--- src/rtl/dendrite_cfg_loader.sv ---
// Shifts a host-written L-word image into the compartment chain (deepest word first); DENDRITE_CFG_VERIFY_EN adds a read-back pass.
// Load takes P*L*2*CLK_DIV cycles after start; writes and start are ignored (wr_ready low) outside IDLE.
module dendrite_cfg_loader #(
  parameter int NUM_COMP       = 4,
  parameter int WORDS_PER_COMP = 3,
  parameter int WORD_LENGTH    = 16,
  parameter int CLK_DIV        = 2,
  localparam int L             = NUM_COMP * WORDS_PER_COMP,
  localparam int AW            = $clog2(L)
) (
  input  logic                   clk,
  input  logic                   reset,
  input  logic                   wr_en,
  input  logic [AW-1:0]          wr_addr,
  input  logic [WORD_LENGTH-1:0] wr_data,
  output logic                   wr_ready,
  input  logic                   start,
  output logic                   busy,
  output logic                   done,
  output logic                   verify_err,
  output logic                   cfg_data_clk,
  output logic [WORD_LENGTH-1:0] cfg_data_out,
  input  logic [WORD_LENGTH-1:0] cfg_chain_in
);

  localparam int DW = $clog2(CLK_DIV + 1);
  localparam logic [DW-1:0] DIV_LAST = DW'(CLK_DIV - 1);
  localparam logic [AW-1:0] LAST = AW'(L - 1);
  localparam logic [AW:0] L_W = (AW + 1)'(L);
`ifdef DENDRITE_CFG_VERIFY_EN
  localparam logic LAST_PASS = 1'b1;
`else
  localparam logic LAST_PASS = 1'b0;
`endif

  typedef enum logic [1:0] {IDLE, SHIFT_LO, SHIFT_HI, DONE} state_t;

  state_t                 state_q, state_d;
  logic [DW-1:0]          div_q, div_d;
  logic [AW-1:0]          idx_q, idx_d;
  logic                   pass_q, pass_d;
  logic [WORD_LENGTH-1:0] image_q [L];
  logic [WORD_LENGTH-1:0] image_d [L];
  logic [WORD_LENGTH-1:0] data_out_q, data_out_d;
  logic                   data_clk_q, data_clk_d;

  logic div_end, last_shift, accept_start, wr_hit;

  assign div_end      = (div_q == DIV_LAST);
  assign last_shift   = (idx_q == LAST) && (pass_q == LAST_PASS);
  assign accept_start = (state_q == IDLE) && start;
  assign wr_hit       = wr_en && (state_q == IDLE) && ({1'b0, wr_addr} < L_W);

  // Image next-value is also the source for the first word, so a write in the start cycle is seen.
  always_comb begin
    image_d = image_q;
    if (wr_hit) image_d[wr_addr] = wr_data;
  end

  always_comb begin
    state_d = state_q;
    case (state_q)
      IDLE:     if (start) state_d = SHIFT_LO;
      SHIFT_LO: if (div_end) state_d = SHIFT_HI;
      SHIFT_HI: if (div_end) state_d = last_shift ? DONE : SHIFT_LO;
      DONE:     state_d = IDLE;
      default:  state_d = IDLE;
    endcase
  end

  always_comb begin
    div_d      = '0;
    idx_d      = idx_q;
    pass_d     = pass_q;
    data_out_d = data_out_q;
    if ((state_d == state_q) && ((state_q == SHIFT_LO) || (state_q == SHIFT_HI)))
      div_d = div_q + DW'(1);
    if (accept_start) begin
      idx_d      = '0;
      pass_d     = 1'b0;
      data_out_d = image_d[LAST];
    end else if ((state_q == SHIFT_HI) && div_end && !last_shift) begin
      if (idx_q == LAST) begin
        idx_d  = '0;
        pass_d = 1'b1;
      end else begin
        idx_d = idx_q + AW'(1);
      end
      data_out_d = image_q[LAST - idx_d];
    end
    data_clk_d = (state_d == SHIFT_HI);
  end

  always_comb begin
    wr_ready = (state_q == IDLE);
    busy     = (state_q != IDLE);
    done     = (state_q == DONE);
  end

  always_ff @(posedge clk) begin
    if (!reset) begin
      state_q    <= IDLE;
      div_q      <= '0;
      idx_q      <= '0;
      pass_q     <= 1'b0;
      data_out_q <= '0;
      data_clk_q <= 1'b0;
      for (int i = 0; i < L; i++) image_q[i] <= '0;
    end else begin
      state_q    <= state_d;
      div_q      <= div_d;
      idx_q      <= idx_d;
      pass_q     <= pass_d;
      data_out_q <= data_out_d;
      data_clk_q <= data_clk_d;
      for (int i = 0; i < L; i++) image_q[i] <= image_d[i];
    end
  end

  assign cfg_data_clk = data_clk_q;
  assign cfg_data_out = data_out_q;

`ifdef DENDRITE_CFG_VERIFY_EN
  logic verify_err_q, verify_err_d;

  // Tail shows image[L-1-j] just before second-pass rise j once pass one has filled the chain.
  always_comb begin
    verify_err_d = verify_err_q;
    if (accept_start)
      verify_err_d = 1'b0;
    else if ((state_q == SHIFT_LO) && div_end && pass_q && (cfg_chain_in != image_q[LAST - idx_q]))
      verify_err_d = 1'b1;
  end

  always_ff @(posedge clk) begin
    if (!reset) verify_err_q <= 1'b0;
    else        verify_err_q <= verify_err_d;
  end

  assign verify_err = verify_err_q;
`else
  logic chain_unused;
  assign chain_unused = ^cfg_chain_in;
  assign verify_err   = 1'b0;
`endif

endmodule
--- config.mk ---
export PLATFORM = asap7
export DESIGN_NAME = dendrite_cfg_loader
export DESIGN_NICKNAME = d
export VERILOG_FILES = /design/src/rtl/dendrite_cfg_loader.sv
export SDC_FILE = /design/constraint.sdc
export NUM_CORES = 1
export LEC_CHECK = 0
export BUFFER_PORTS_ARGS = -buffer_cell BUFx4_ASAP7_75t_R
export CAP_MARGIN = 20
export CORE_MARGIN = 1.5
export CORE_UTILIZATION = 45
export CORNER = TC
export DETAILED_ROUTE_END_ITERATION = 16
export HOLD_SLACK_MARGIN = 10.0
export PLACE_DENSITY = 0.67
export SLEW_MARGIN = 30
export SYNTH_ARGS = -nofsm -noshare
export SYNTH_HDL_FRONTEND = slang
export SYNTH_SLANG_ARGS = --single-unit
--- constraint.sdc ---
# times in ps, capacitances in fF
create_clock -name clk -period 330 [get_ports clk]
set_input_delay 16.5 -clock clk [delete_from_list [all_inputs] [get_ports clk]]
set_output_delay 16.5 -clock clk [all_outputs]
set_load 5 [all_outputs]
==> flow_metrics.env <==
export IMPL_finalMaxSlewViolations=0
export IMPL_max_freq_mhz=3174
export IMPL_cts_htree_levels=1
export IMPL_drt_pass1_iter_count=4
export IMPL_drc=0
export IMPL_cts_num_sinks=218
export IMPL_worst_pin_slew_ps=159.2
export IMPL_fill_cells=1560
export IMPL_grt_max_degree=73
export IMPL_rsz0062_at_grt="no"
export IMPL_holdWs_ps=13.21
export IMPL_end_kind="register"
export IMPL_core_area_um2=330.2
export IMPL_synth_xor_area_share=0.002131
export IMPL_synth_area_leaders="DFFHQNx1 42%, OA211x2 18%, NAND2x1 12%"
export IMPL_via_per_inst=8.267
export IMPL_status="finished clean"
export IMPL_cp_arrival_ps=398
export IMPL_synth_seq_cells=218
export IMPL_grtUsagem4=0.01695
export IMPL_post_route_period_util=0.9548
export IMPL_setup_worst_path_start_class="register"
export IMPL_worstPathMaxFanout=44
export IMPL_start_util=0.4559
export IMPL_yosys_area_share_simple=0.2086
export IMPL_numCtsBuffers=26
export IMPL_synth_nets=1176
export IMPL_root_buffer="BUFx4"
export IMPL_grt_pass1_vias=9556
export IMPL_placed_cells=1236
export IMPL_finalNonFillerCells=1343
export IMPL_clk_pin_slew_ps=16
export IMPL_dieHeight_um=21.29
export IMPL_num_vias=11102
export IMPL_hold_path_class="in -> reg"
export IMPL_track_usage=0.08881
export IMPL_grt_overflow=0
export IMPL_synth_area_um2=150.5
export IMPL_syn_area_per_cell_um2=0.1325
export IMPL_p_leak_nw=172.1
export IMPL_wl_per_cell_um=2.552
export IMPL_synth_warning_count=1
export IMPL_ir_worst_vdd_mv=2.988
export IMPL_setup_violations=0
export IMPL_synth_fa_ha_area_frac=0
export IMPL_fin_crit_ps=315.1
export IMPL_die_x_um=21.29
export IMPL_yosysTopAreaCell="DFFHQNx1"
export IMPL_insertion_delay_ps=99
export IMPL_grt_pass1_wl_um=5265
export IMPL_clockBufferDepth=3
export IMPL_synth_comb_area_leader="compound AO/OA/AOI/OAI gates"
export IMPL_postCtsSetupBuffers=0
export IMPL_synth_compound_area_frac=0.2850
export IMPL_gp_congestion=0.5679
export IMPL_layout_common_cells="227 x OA211x2, 217 x DFFHQNx1, 203 x NAND2x1, 69 x BUFx2, 61 x AO21x1"
export IMPL_clock_skew_final_ps=6.677
export IMPL_dp_hpwl_um=2000
export IMPL_maxCapViolations=0
export IMPL_grt_busiest_layer="M2"
export IMPL_dieArea_um2=453.3
export IMPL_synthCells=1136
export IMPL_cts_tree="done"
export IMPL_multi_input_area_um2=74.64
export IMPL_num_rows=67
export IMPL_final_common_cell="OA211x2"
export IMPL_use_m2=0.2277
export IMPL_areaGrowthSynthToFinish_pct=9.821
export IMPL_drive_gt1_frac=0.4359
export IMPL_regArea_um2=63.58
export IMPL_grt_util_m3=0.1754
export IMPL_hold_violations=0
export IMPL_antenna_left=0
export IMPL_synth_main_ff_cell="DFFHQNx1"
export IMPL_setup_tns_ps=0
export IMPL_synth_top_area_share=0.4223
export IMPL_yosysSeqAreaShare=0.4223
export IMPL_n_antenna_cell=0
export IMPL_crit_type="reg -> reg"
export IMPL_first_iter_violations=254
export IMPL_io_pins=61
export IMPL_ys_types=35
export IMPL_power_density_mw_per_mm2=9534
export IMPL_cp_required_ps=413
export IMPL_synth_async_reset_ratio=0
export IMPL_routed_wl_um=3428
export IMPL_max_slew_margin=0.5026
export IMPL_numPortBuffers=43
export IMPL_nets=1231
-- power by group --
group / total (W) / switching, W / internal (W)
registers: 0.000818 / 0.0000104 / 0.000807
logic: 0.000118 / 0.0000629 / 0.0000548
clock network: 0.000640 / 0.000279 / 0.000362
total: 0.00158 / 0.000352 / 0.00122
-- through the flow --
stage / util / total power [W] / worst slack (ps) / area, µm²
2_1_floorplan: - / 0.0009288 / 33.16 / 150.5
3_3_place_gp: 0.4673 / 0.0009493 / 23.78 / 154.3
3_5_place_dp: 0.4673 / 0.0009497 / 21.50 / 154.3
4_1_cts: 0.5003 / 0.001578 / 20.88 / 165.2
5_1_grt: 0.5007 / 0.001610 / 8.899 / 165.3
6_report: 0.5007 / 0.001576 / 14.92 / 165.3
-- state kept, by name (all words and copies together) (netlist names) --
| register | cells |
|---|---|
| image_q | 192 |
| div_q | 2 |
| idx_q | 4 |
| cfg_data_out | 16 |
| pass_q | 1 |
| state_q | 2 |
| cfg_data_clk | 1 |
-- synthesized netlist by cell type, drive strengths merged (2+ instances only) --
library cell,instances
OR5,2
AOI21,14
AND4,5
NAND2,204
BUF,123
OA21,20
AO222,14
AO21,61
NOR2,3
OR4,18
AOI211,3
AO32,16
OA211,227
AND2,38
OAI21,16
OR2,20
OR3,7
DFFHQN,218
AND3,54
INV,64
AO221,3
-- cell type report --
type	count	share of cell area
repair buffers	150	0.08272
clock inverters	1	0.0004410
clock buffers	45	0.03942
tie cells	1	0.0002646
multi-input cells	730	0.4514
inverters	64	0.01746
flip-flops and latches	218	0.3846
well taps	134	0.02364
-- worst max-delay path, stage by stage, from the launching register on --
cell	delay (ps)
DFFHQNx2	74
BUFx6f	38
OR2x2	36
OA211x2	34
OR4x1	41
OAI21x1	12
AO222x2	28
OA21x2	20
-- cell families after synthesis --
logic type             Yosys count
other                            1
AND/OR/NAND/NOR                352
AO/OA/AOI/OAI                  376
XOR/XNOR                         2
flip-flops                     218
buffers and inverters          187
-- final timing paths --
path              cells past startpoint       start  slack [ps]               end
hold / removal                        4  wr_data[4]          13      image_q[180]
setup reg to reg                      7    idx_q[1]          15  cfg_data_out[11]
setup / recovery                      7    idx_q[1]          15  cfg_data_out[11]
hold reg to reg                       1    div_q[0]          58          div_q[0]
-- repair_timing --
action                                 CTS  global route
hold buffers                            59             2
resized for setup                        0             0
endpoints found under the hold margin  217             2
-- metal layers --
layer  wire [µm]  share of wire
M7             0              0
M6             0              0
M5            44          0.013
M4           373           0.11
M3          1616           0.47
M2          1395           0.41
Note: power is estimated with default switching activity, not from simulation.
